`config.mk`:
```
export PLATFORM = ihp-sg13g2
export DESIGN_NAME = scan_chain_ctrl
export DESIGN_NICKNAME = d
export VERILOG_FILES = /design/src/rtl/scan_ctrl_pkg.sv /design/src/rtl/scan_shift_reg.sv /design/src/rtl/scan_chain_ctrl.sv
export SDC_FILE = /design/constraint.sdc
export NUM_CORES = 1
export LEC_CHECK = 0
export BUFFER_PORTS_ARGS = -buffer_cell sg13g2_buf_4
export CAP_MARGIN = 10
export CORE_UTILIZATION = 50
export DETAILED_ROUTE_END_ITERATION = 12
export GPL_ROUTABILITY_DRIVEN = 0
export PLACE_DENSITY = 0.88
export SLEW_MARGIN = 5
export SYNTH_ARGS = -nofsm -noshare
export SYNTH_HDL_FRONTEND = slang
export SYNTH_HIERARCHICAL = 1
export SYNTH_SLANG_ARGS = --single-unit
```
`constraint.sdc`:
```
create_clock -name CLK -period 1.1 [get_ports CLK]
set_input_delay 0.055 -clock CLK [delete_from_list [all_inputs] [get_ports CLK]]
set_output_delay 0.055 -clock CLK [all_outputs]
set_load 0.02 [all_outputs]
```
`src/rtl/scan_ctrl_pkg.sv`:
```
// Shared definitions for the scan chain sequencer.
// Contents: FSM state encoding and counter-width helper.
package scan_ctrl_pkg;

  typedef enum logic [2:0] {
    ST_IDLE,
    ST_LOAD,
    ST_SHIFT,
    ST_CAPTURE,
    ST_UNLOAD,
    ST_DONE
  } state_t;

  // Width of a counter that must hold 0..n-1; never narrower than one bit.
  function automatic int cnt_w(input int n);
    return (n <= 2) ? 1 : $clog2(n);
  endfunction

endpackage

```
`src/rtl/scan_shift_reg.sv`:
```
// Parallel-load shift register for the scan sequencer.
// Shifts right (bit 0 leaves first), new bits enter at the top. A bit counter
// tracks shifts since the last load/clear and flags the final bit of a pass.
// Ports:
//   clk, rst       clock, asynchronous active-high reset
//   load/load_data parallel load (also clears the bit counter)
//   clear          zero the register and the bit counter
//   shift, sin     shift one position, sin enters at bit CHAIN_LEN-1
//   data           current register contents (data[0] is the serial output)
//   last_bit       high while the counter sits on CHAIN_LEN-1
module scan_shift_reg #(
  parameter int CHAIN_LEN = 8,
  parameter int BCNT_W    = 3
) (
  input  logic                 clk,
  input  logic                 rst,
  input  logic                 load,
  input  logic [CHAIN_LEN-1:0] load_data,
  input  logic                 clear,
  input  logic                 shift,
  input  logic                 sin,
  output logic [CHAIN_LEN-1:0] data,
  output logic                 last_bit
);

  logic [BCNT_W-1:0] bcnt;

  always_ff @(posedge clk or posedge rst) begin
    if (rst) begin
      data <= '0;
      bcnt <= '0;
    end else if (load) begin
      data <= load_data;
      bcnt <= '0;
    end else if (clear) begin
      data <= '0;
      bcnt <= '0;
    end else if (shift) begin
      data <= {sin, data[CHAIN_LEN-1:1]};
      bcnt <= bcnt + 1'b1;
    end
  end

  assign last_bit = (bcnt == BCNT_W'(CHAIN_LEN - 1));

endmodule

```
`src/rtl/scan_chain_ctrl.sv`:
```
// Scan test sequencer for one chain of scan flip-flops.
// Accepts parallel patterns over valid/ready, shifts each into the chain
// (se=1), runs CAP_CYCLES capture cycles (se=0), and returns each captured
// response as a parallel word while the next pattern is being shifted in.
// Ports:
//   CLK, reset            clock, asynchronous active-high reset
//   start, num_pat        begin a run of num_pat patterns (sampled in IDLE)
//   busy, done            run in progress / one-cycle end-of-run pulse
//   pat_data/valid/ready  pattern input handshake (ready only in LOAD)
//   se, chain_en          scan enable and clock enable to the chain
//   scan_out, scan_in     serial data to chain head / from chain tail
//   resp_data/valid       captured response word, one-cycle valid pulse
module scan_chain_ctrl
  import scan_ctrl_pkg::*;
#(
  parameter int CHAIN_LEN  = 8,
  parameter int CAP_CYCLES = 1,
  parameter int PCNT_W     = 8
) (
  input  logic                 CLK,
  input  logic                 reset,
  input  logic                 start,
  input  logic [PCNT_W-1:0]    num_pat,
  output logic                 busy,
  output logic                 done,
  input  logic [CHAIN_LEN-1:0] pat_data,
  input  logic                 pat_valid,
  output logic                 pat_ready,
  output logic                 se,
  output logic                 chain_en,
  output logic                 scan_out,
  input  logic                 scan_in,
  output logic [CHAIN_LEN-1:0] resp_data,
  output logic                 resp_valid
);

  localparam int BCNT_W = cnt_w(CHAIN_LEN);
  localparam int CCNT_W = cnt_w(CAP_CYCLES);

  state_t              state;
  state_t              state_next;
  logic [PCNT_W-1:0]   pcnt;
  logic [PCNT_W-1:0]   pcnt_next;
  logic [CCNT_W-1:0]   ccnt;
  logic [CCNT_W-1:0]   ccnt_next;
  logic                first;
  logic                first_next;
  logic                sr_load;
  logic                sr_clear;
  logic                sr_shift;
  logic                last_bit;
  logic                resp_upd;
  logic                zero_start;
  logic [CHAIN_LEN-1:0] shreg;
  logic [CHAIN_LEN-1:0] shreg_shifted;

  scan_shift_reg #(
    .CHAIN_LEN (CHAIN_LEN),
    .BCNT_W    (BCNT_W)
  ) u_shreg (
    .clk       (CLK),
    .rst       (reset),
    .load      (sr_load),
    .load_data (pat_data),
    .clear     (sr_clear),
    .shift     (sr_shift),
    .sin       (scan_in),
    .data      (shreg),
    .last_bit  (last_bit)
  );

  // Value the shift register takes on this edge; the response is the word
  // after the final shift, which includes the bit sampled right now.
  assign shreg_shifted = {scan_in, shreg[CHAIN_LEN-1:1]};

  assign pat_ready = (state == ST_LOAD);
  assign scan_out  = shreg[0];

  always_ff @(posedge CLK or posedge reset) begin
    if (reset) begin
      state <= ST_IDLE;
      pcnt  <= '0;
      ccnt  <= '0;
      first <= 1'b1;
    end else begin
      state <= state_next;
      pcnt  <= pcnt_next;
      ccnt  <= ccnt_next;
      first <= first_next;
    end
  end

  always_comb begin
    state_next = state;
    pcnt_next  = pcnt;
    ccnt_next  = ccnt;
    first_next = first;
    sr_load    = 1'b0;
    sr_clear   = 1'b0;
    sr_shift   = 1'b0;
    resp_upd   = 1'b0;
    zero_start = 1'b0;
    case (state)
      ST_IDLE: begin
        if (start) begin
          if (num_pat != '0) begin
            state_next = ST_LOAD;
            pcnt_next  = num_pat;
            first_next = 1'b1;
          end else begin
            zero_start = 1'b1;
          end
        end
      end
      ST_LOAD: begin
        if (pat_valid) begin
          sr_load    = 1'b1;
          state_next = ST_SHIFT;
        end
      end
      ST_SHIFT, ST_UNLOAD: begin
        sr_shift = 1'b1;
        if (last_bit) begin
          // The first pass shifts out whatever the chain held before the run.
          resp_upd   = !first;
          ccnt_next  = '0;
          state_next = (state == ST_SHIFT) ? ST_CAPTURE : ST_DONE;
        end
      end
      ST_CAPTURE: begin
        if (ccnt == CCNT_W'(CAP_CYCLES - 1)) begin
          pcnt_next  = pcnt - 1'b1;
          first_next = 1'b0;
          if (pcnt != PCNT_W'(1)) begin
            state_next = ST_LOAD;
          end else begin
            sr_clear   = 1'b1;
            state_next = ST_UNLOAD;
          end
        end else begin
          ccnt_next = ccnt + 1'b1;
        end
      end
      ST_DONE: begin
        state_next = ST_IDLE;
      end
      default: begin
        state_next = ST_IDLE;
      end
    endcase
  end

  // Outputs are decoded from the next state so the registered values line up
  // with the state they describe.
  always_ff @(posedge CLK or posedge reset) begin
    if (reset) begin
      busy       <= 1'b0;
      done       <= 1'b0;
      se         <= 1'b0;
      chain_en   <= 1'b0;
      resp_valid <= 1'b0;
      resp_data  <= '0;
    end else begin
      busy       <= (state_next != ST_IDLE);
      done       <= (state_next == ST_DONE) || zero_start;
      se         <= (state_next == ST_SHIFT) || (state_next == ST_UNLOAD);
      chain_en   <= (state_next == ST_SHIFT) || (state_next == ST_UNLOAD) ||
                    (state_next == ST_CAPTURE);
      resp_valid <= resp_upd;
      if (resp_upd) begin
        resp_data <= shreg_shifted;
      end
    end
  end

endmodule

```
==> impl_metrics.csv, run 1 <==
group,metric,value,unit
floorplan,die_h,116,µm
synthesis,postSynthAreaPerCell,18.4,µm²
synthesis,yosysTopAreaCell,"dfrbpq_1",
min_path,holdCritPathClass,"input pin to flop",
synthesis,netlist-cell-type-count,27,
setup_path,worstPathCellList,"xnor2_1 -> nor3_2 -> a221oi_1 -> buf_2 -> buf_1 -> nand2b_1 -> o21ai_1",
global_route,grtUsageTotal,6.23,%
place,dp_slack,0.0165,ns
route,wl_per_cell,23.9,µm
sta,slew_headroom,90.7,%
route,drt-total-wl,5.98,mm
power,power.leakage,172,nW
synthesis,synth_commonest_cells,"dfrbpq_1 (36), inv_1 (22), mux2_1 (16)",
status,outcome,"completed",
clocking,cts_tree,"built",
route,vias,1510,
sta,worst_pin_slew,0.234,ns
synthesis,yosysWarnings,4,
job,cap_viol_max_count,0,
floorplan,ios,36,
clocking,htreeDepth,3,
sta,fmax,965,MHz
sta,fin_crit_sh,94.2,%
sta,fin_crit,1.04,ns
global_route,grt_pass1_wl,9.39,mm
clocking,numClockSinks,36,
synthesis,synth_ff_type,"dfrbpq_1",
route,postRouteAntennaNets,0,
place,hpwl,4.56,mm
final_layout,antenna_cells,0,
setup_path,slowest_stage,"dfrbpq_2",
synthesis,synth.most_common_cell,"dfrbpq_1",
floorplan,rows,21,
setup_path,max_stage_delay,0.23,ns
clocking,hold_buffers,0,
floorplan,taps,0,
setup_path,path_class,"flop to flop",
floorplan,start_util,51.4,%
synthesis,synth-simple-area-share,15.6,%
global_route,antenna_found_initial,0,
setup_path,cp.required,1.19,ns
synthesis,ys_ff_latch,36,
clocking,clock_latency,0.22,ns
setup_path,cp-end-kind,"flop",
synthesis,synth_comb_area_leader,"simple AND/OR/NAND/NOR gates",
floorplan,placeableCoreArea,0.00640,mm²
clocking,cts-root-buf,"buf_4",
route,via_per_inst,6.04,
synthesis,synth_area,0.00329,mm²
sta,fin_skew,0.00772,ns
synthesis,synth_cells,179,
final_layout,finalNetCount,269,
final_layout,syn_to_final_growth,23.8,%
floorplan,die-area,0.0135,mm²
power,ir_drop,6.42,mV
floorplan,die_w,116,µm
setup_path,critPathLaunchType,"flop",
global_route,grt_max_degree,9,
synthesis,synth.area.mux_share,8.82,%
synthesis,synth_seq_area_share,53.6,%
route,drc,0,
clocking,cts_buffer_depth,2,
synthesis,synth_top_cell_area_share,53.6,%
sta,maxSlewViolCount,0,
setup_path,worstPathMaxFanout,8,
global_route,first_global_vias,1504,
sta,timing.hold.ws,0.0315,ns
synthesis,synth_compound_area_share,11.0,%
synthesis,yosys.area_share.xor_xnor,1.76,%
place,portBuffers,35,
sta,drv_fanout,0,
sta,rsz0062_at_grt,"true",
sta,finalSetupViolations,0,
final_layout,stdcell_area,0.00408,mm²
clocking,worst_setup_hold_path_clk_slew,0.04,ns
place,dpl-instance-area,0.00385,mm²
route,dr.pass1.iters,4,
clocking,cts_inserted_buffers,9,
final_layout,drive_above_1_share,25.6,%
global_route,grt-ovfl-total,0,
sta,hold_violations,0,
sta,worst_slack,0.0635,ns
power,power_density,1120,mW/mm²
setup_path,arrival,1.12,ns
synthesis,synth.area.top_cells,"dfrbpq_1 (54%), mux2_1 (8.8%), a22oi_1 (4.0%)",
synthesis,syn_nets,200,
route,first_iter_violations,103,
area by class of cell:
type,count,area [µm²]
Fill cell,319,2320
Sequential cell,36,1770
Multi-Input combinational cell,112,1260
Timing Repair Buffer,67,777
Clock buffer,9,131
Inverter,22,120
Clock inverter,4,21.8
kinds of logic after synthesis:
kind of cell	Yosys count
xor gates and xnor gates	4
AOI/OAI and AO/OA	35
DFF	36
buffers and inverters	31
muxes	16
and+or+nand+nor	57
repair_timing:
item / CTS / global route
hold endpoints to repair: 0 / 0
resized for setup: 0 / 12
setup buffers: 0 / 3
setup endpoints to repair: 0 / 29
critical path, delay by kind of cell (launching register included):
family,cells,cell delay (ns)
AO/OA/AOI/OAI,2,0.10
XOR/XNOR,1,0.15
buffers and inverters,2,0.18
flip-flops,1,0.23
AND/OR/NAND/NOR,2,0.23
cell usage in the layout, fill, tap and decap left out, types with 3 or more instances in the layout:
cell type / n
buf_4: 48
dfrbpq_1: 32
inv_1: 26
buf_1: 24
mux2_1: 16
nand2_1: 13
a22oi_1: 12
o21ai_1: 10
nor2_1: 8
and2_1: 8
a21oi_1: 7
nand3_1: 7
dfrbpq_2: 4
buf_2: 4
xnor2_1: 3
nor4_1: 3
nor3_1: 3
a21o_1: 3
where the power goes:
group | total [W] | internal, W | switching [W]
logic | 0.00135 | 0.000685 | 0.000663
registers | 0.00261 | 0.00239 | 0.000217
clock network | 0.000613 | 0.000310 | 0.000303
registers in the layout, indices dropped and copies added (netlist names), 3 cells and up:
signal,cells
u_shreg/data,8
pcnt,8
resp_data,8
u_shreg/bcnt,3
state,3
layer usage:
metal	track usage [%]	up-vias	wire [µm]
Metal1	-	787	-
Metal3	8.45	36	2380
Metal5	0	-	0
Metal4	0	0	116
Metal2	17.7	687	3490
final timing paths:
kind / cells after the start / slack [ns] / from / end
hold reg to reg: 2 / 0.30 / pcnt[2] / pcnt[2]
setup reg to reg: 7 / 0.06 / state[2] / done
setup / recovery: 7 / 0.06 / state[2] / done
max in group asynchronous: 3 / 0.62 / reset / resp_data[1]
min in group asynchronous: 2 / 0.10 / reset / u_shreg/data[0]
hold / removal: 3 / 0.03 / num_pat[6] / pcnt[6]
metrics by stage:
step	TNS (ns)	power [W]	instances	util, %
floorplan	0	0.00354	179	-
global placement	0	0.00381	234	60.1
detailed placement	0	0.00387	234	60.1
CTS	0	0.00448	247	62.5
global route	-0.0627	0.00480	250	63.7
finish	0	0.00457	250	63.7
Note: power is estimated with default switching activity, not from simulation.
==> inputs of run 2 (changes only) <==
--- a/config.mk
+++ b/config.mk
@@ -10,6 +10,7 @@
 export CORE_UTILIZATION = 50
 export DETAILED_ROUTE_END_ITERATION = 12
 export GPL_ROUTABILITY_DRIVEN = 0
+export MAX_ROUTING_LAYER = Metal4
 export PLACE_DENSITY = 0.88
 export SLEW_MARGIN = 5
 export SYNTH_ARGS = -nofsm -noshare
==> run 2 against run 1 <==
Via count shrank 0.93%. Combinational power is essentially flat. Clock-buffer cell count is the same. Largest cell class unchanged. Largest power group unchanged.
==> impl_metrics.csv, run 2 (synthesized netlist as in run 1, its figures left out) <==
group,metric,value,unit
setup_path,worstPathCellList,"xnor2_1 -> nor3_2 -> a221oi_1 -> buf_2 -> buf_1 -> nand2b_1 -> o21ai_1",
setup_path,path_class,"flop to flop",
route,metal2Wirelength,3.30,mm
power,ir_drop,6.27,mV
route,first_iter_violations,115,
place,dp_cells,234,
floorplan,die-area,0.0135,mm²
setup_path,critPathBufInv,2,
clocking,clock_latency,0.22,ns
route,via_per_inst,5.98,
route,drc,0,
sta,fin_crit,1.04,ns
floorplan,placeableCoreArea,0.00640,mm²
global_route,antenna_found_initial,0,
job,cap_viol_max_count,0,
power,total_power,0.00456,W
sta,maxSlewViolCount,0,
floorplan,die_h,116,µm
setup_path,worstPathMaxFanout,8,
route,vias,1496,
clocking,numClockSinks,36,
global_route,first_global_vias,1509,
final_layout,final_common_cell,"buf_4",
clocking,htreeDepth,3,
final_layout,stdcell_count,250,
setup_path,slowest_stage,"dfrbpq_2",
power,power.leakage,173,nW
sta,fin_crit_sh,94.4,%
sta,drv_fanout,0,
route,dr.pass1.iters,4,
sta,fin_skew,0.00793,ns
setup_path,arrival,1.12,ns
sta,rsz0062_at_grt,"true",
status,outcome,"completed",
final_layout,largestRegisters,"pcnt x8, resp_data x8, u_shreg/data x8",
global_route,grt_pass1_wl,9.40,mm
setup_path,regToRegStartpoint,"state[2]",
floorplan,rows,21,
place,hpwl,4.56,mm
place,portBuffers,35,
final_layout,syn_to_final_growth,23.8,%
floorplan,die_w,116,µm
setup_path,max_stage_delay,0.23,ns
setup_path,cp-end-kind,"flop",
sta,finalSetupViolations,0,
min_path,hold_start,"num_pat[6]",
route,dr_wl_metal4,272,µm
power,power_density,1120,mW/mm²
clocking,cts_inserted_buffers,9,
sta,slew_headroom,91.0,%
sta,hold_violations,0,
route,drt-total-wl,5.89,mm
min_path,holdCritPathClass,"input pin to flop",
global_route,grt_max_degree,9,
final_layout,finalNetCount,269,
floorplan,ios,36,
floorplan,start_util,51.4,%
global_route,grt-ovfl-total,0,
clocking,cts_buffer_depth,2,
final_layout,antenna_cells,0,
route,postRouteAntennaNets,0,
clocking,cts-root-buf,"buf_4",
route,dr_wl_metal3,2.31,mm
setup_path,crit_start,"state[2]",
floorplan,taps,0,
sta,worst_pin_slew,0.225,ns
final_layout,fillers,315,
final_layout,utilization,63.7,%
setup_path,crit_family,"flip-flops",
route,wl_per_cell,23.6,µm
final_layout,final_cell_mix,"buf_4 (48), dfrbpq_1 (32), inv_1 (26)",
sta,fmax,963,MHz
final_layout,drive_above_1_share,25.6,%
global_route,grtUsageTotal,8.69,%
clocking,cts_tree,"built",
setup_path,critPathLaunchType,"flop",
clocking,worst_setup_hold_path_clk_slew,0.04,ns
setup_path,cp.required,1.19,ns
run 2: path summary, 6_finish.rpt:
kind | to | slack [ns] | cells after the start
min in group asynchronous | u_shreg/data[0] | 0.10 | 2
worst min register to register | pcnt[2] | 0.30 | 2
worst min-delay path | pcnt[6] | 0.03 | 3
worst max-delay path | done | 0.06 | 7
max in group asynchronous | resp_data[1] | 0.63 | 3
worst max register to register | done | 0.06 | 7
run 2: repair_timing:
action,CTS,global route
setup buffers,0,3
hold buffers,0,0
endpoints found under the hold margin,0,0
setup endpoints to repair,0,29
resized for setup,0,12
run 2: stage by stage:
stage | setup TNS, ns | hold WS, ns | instance area [µm²] | worst slack [ns]
after global placement | 0 | 0.252 | 3850 | 0.0159
final | 0 | 0.0299 | 4080 | 0.0617
after CTS | 0 | 0.0247 | 4000 | 0.00882
after global routing | -0.0615 | 0.0170 | 4080 | -0.0217
after floorplan | 0 | 0.166 | 3290 | 0.000851
after detailed placement | 0 | 0.246 | 3850 | 0.0165
run 2: layout make-up:
class,instances,area [µm²],area share (%)
Multi-Input combinational cell,112,1260,30.8
Sequential cell,36,1770,43.4
Timing Repair Buffer,67,777,19.0
Clock buffer,9,131,3.20
Inverter,22,120,2.94
Clock inverter,4,21.8,0.534
run 2: metal layers:
layer   up-vias  GRT usage (%)  share of wire [%]
Metal3       54           8.53                 39
Metal4        0              0                4.6
Metal2      660           17.6                 56
Metal5        -              -                  0
Metal1      782              -                  -
run 2: where the power goes:
part	total (W)	internal [W]	switching, W
logic	0.00134	0.000686	0.000657
clock network	0.000609	0.000310	0.000299
registers	0.00260	0.00239	0.000214
total	0.00456	0.00339	0.00117
run 2: worst register-to-register path, delay by kind of cell (launching register included):
kind / cells / stage delay [ns]
flops: 1 / 0.23
simple gates: 2 / 0.23
buf+inv: 2 / 0.19
xor+xnor: 1 / 0.15
compound gates: 2 / 0.10
==> inputs of run 3 (changes only) <==
--- a/config.mk
+++ b/config.mk
@@ -10,7 +10,7 @@
 export CORE_UTILIZATION = 50
 export DETAILED_ROUTE_END_ITERATION = 12
 export GPL_ROUTABILITY_DRIVEN = 0
-export MAX_ROUTING_LAYER = Metal4
+export HOLD_SLACK_MARGIN = 0.12
 export PLACE_DENSITY = 0.88
 export SLEW_MARGIN = 5
 export SYNTH_ARGS = -nofsm -noshare
==> run 3 against run 2 <==
Clock power is essentially flat. Critical path depth shrank 1. Non-clock buffer count grew 19. Clock-buffer cell count is the same. Critical path type unchanged. Critical endpoint is now u_shreg/data[2]. Highest routed layer unchanged.
==> impl_metrics.csv, run 3 (synthesized netlist as in run 1, its figures left out) <==
group,metric,value,unit
status,outcome,"completed",
final_layout,syn_to_final_growth,34.2,%
final_layout,utilization,69.0,%
place,hpwl,4.56,mm
final_layout,antenna_cells,0,
setup_path,r2r_end,"u_shreg/data[2]",
floorplan,die_h,116,µm
global_route,use_metal3,8.79,%
floorplan,die-area,0.0135,mm²
sta,worst_pin_slew,0.240,ns
route,first_iter_violations,141,
setup_path,arrival,1.19,ns
setup_path,worstPathCellList,"xnor2_1 -> nor2_2 -> buf_8 -> mux2_1 -> a22oi_1 -> inv_1",
clocking,clock_latency,0.22,ns
place,portBuffers,35,
global_route,grt_max_degree,9,
min_path,holdCritPathClass,"input pin to flop",
floorplan,start_util,51.4,%
global_route,antenna_found_initial,0,
route,dr.pass1.iters,4,
sta,worst_slack,0.00254,ns
sta,fmax,911,MHz
global_route,gr-usage-metal2,20.8,%
clocking,worst_setup_hold_path_clk_slew,0.04,ns
clocking,numClockSinks,36,
clocking,htreeDepth,3,
floorplan,rows,21,
min_path,hold_start,"start",
final_layout,final_cell_mix,"buf_4 (46), dfrbpq_1 (31), inv_1 (26)",
job,cap_viol_max_count,0,
setup_path,path_class,"flop to flop",
route,via_per_inst,6.07,
global_route,grt-ovfl-total,0,
route,postRouteAntennaNets,0,
sta,fin_crit_sh,99.8,%
route,wl_per_cell,25.1,µm
sta,slew_headroom,90.4,%
final_layout,drive_above_1_share,24.9,%
setup_path,r2r_cells,6,
final_layout,final_common_cell,"buf_4",
min_path,min_path_cells,6,
global_route,grt_pass1_wl,10.4,mm
power,total_power,0.00470,W
floorplan,taps,0,
clocking,cts-root-buf,"buf_4",
route,drt-total-wl,6.74,mm
global_route,grtUsageTotal,6.97,%
floorplan,die_w,116,µm
sta,finalSetupViolations,0,
clocking,cts_inserted_buffers,9,
power,ir_drop,7.57,mV
place,dp_slack,0.0165,ns
sta,drv_fanout,0,
final_layout,largestRegisters,"pcnt x8, resp_data x8, u_shreg/data x8",
global_route,grt_use_metal4,0,%
sta,fin_crit,1.10,ns
sta,maxSlewViolCount,0,
setup_path,ff2ff_setup_slack,0.003,ns
setup_path,critPathLaunchType,"flop",
power,power.leakage,163,nW
global_route,busiest_layer,"Metal2",
final_layout,fillers,284,
sta,rsz0062_at_grt,"true",
sta,fin_tns_setup,0,ns
sta,hold_violations,0,
setup_path,worstPathMaxFanout,8,
setup_path,slowest_stage,"dfrbpq_2",
sta,timing.hold.ws,0.226,ns
final_layout,finalNetCount,288,
sta,fin_skew,0.00723,ns
setup_path,max_stage_delay,0.23,ns
setup_path,regToRegStartpoint,"state[1]",
setup_path,cp.required,1.20,ns
floorplan,placeableCoreArea,0.00640,mm²
floorplan,ios,36,
power,power_density,1060,mW/mm²
route,drc,0,
clocking,cts_tree,"built",
route,vias,1633,
min_path,min_to,"done",
global_route,first_global_vias,1585,
clocking,cts_buffer_depth,2,
setup_path,cp-end-kind,"flop",
run 3: stage by stage:
step / cell area (µm²) / cells
2_1_floorplan: 3290 / 179
3_3_place_gp: 3850 / 234
3_5_place_dp: 3850 / 234
4_1_cts: 4310 / 266
5_1_grt: 4420 / 269
6_report: 4420 / 269
run 3: how the worst max path moves through the flow:
stage | startpoint | end | slack [ns] | depth (start not counted)
4_1_cts | u_shreg/bcnt[0] | done | 0.009 | 7
3_5_place_dp | num_pat[2] | done | 0.02 | 7
3_3_place_gp | state[2] | resp_data[1] | 0.02 | 5
5_1_grt | pcnt[5] | u_shreg/data[2] | -0.10 | 7
6_report | state[1] | u_shreg/data[2] | 0.003 | 6
2_1_floorplan | state[0] | u_shreg/data[0] | 0.0009 | 9
run 3: worst max-delay path, delay by kind of cell, from the launching register on:
| family | cells | cell delay [ns] |
|---|---|---|
| compound gates | 1 | 0.12 |
| xor+xnor | 1 | 0.15 |
| buf+inv | 2 | 0.19 |
| flops | 1 | 0.23 |
| mux | 1 | 0.18 |
| simple gates | 1 | 0.11 |
run 3: report_power, final:
part           switching, W  internal (W)
registers          0.000237       0.00239
logic              0.000717      0.000749
clock network      0.000298      0.000310
run 3: area by class of cell:
| cell class | count | area, µm² | share of cell area, % |
|---|---|---|---|
| clock buffer | 9 | 131 | 2.96 |
| clock inverter | 4 | 21.8 | 0.493 |
| inverter | 22 | 120 | 2.71 |
| multi-input combinational | 112 | 1270 | 28.7 |
| sequential | 36 | 1770 | 40.1 |
| timing repair buffer | 86 | 1110 | 25.0 |
run 3: what timing repair did:
action                                 4_1_cts  5_1_grt
hold buffers                                19        0
setup buffers                                0        4
resized for setup                            0       17
endpoints found under the hold margin       21        0
setup endpoints to repair                    0       29
run 3: metal layers:
layer   wire length, µm  up-vias
Metal1                -      822
Metal2             3910      739
Metal3             2450       72
Metal4              383        0
Metal5                0        -
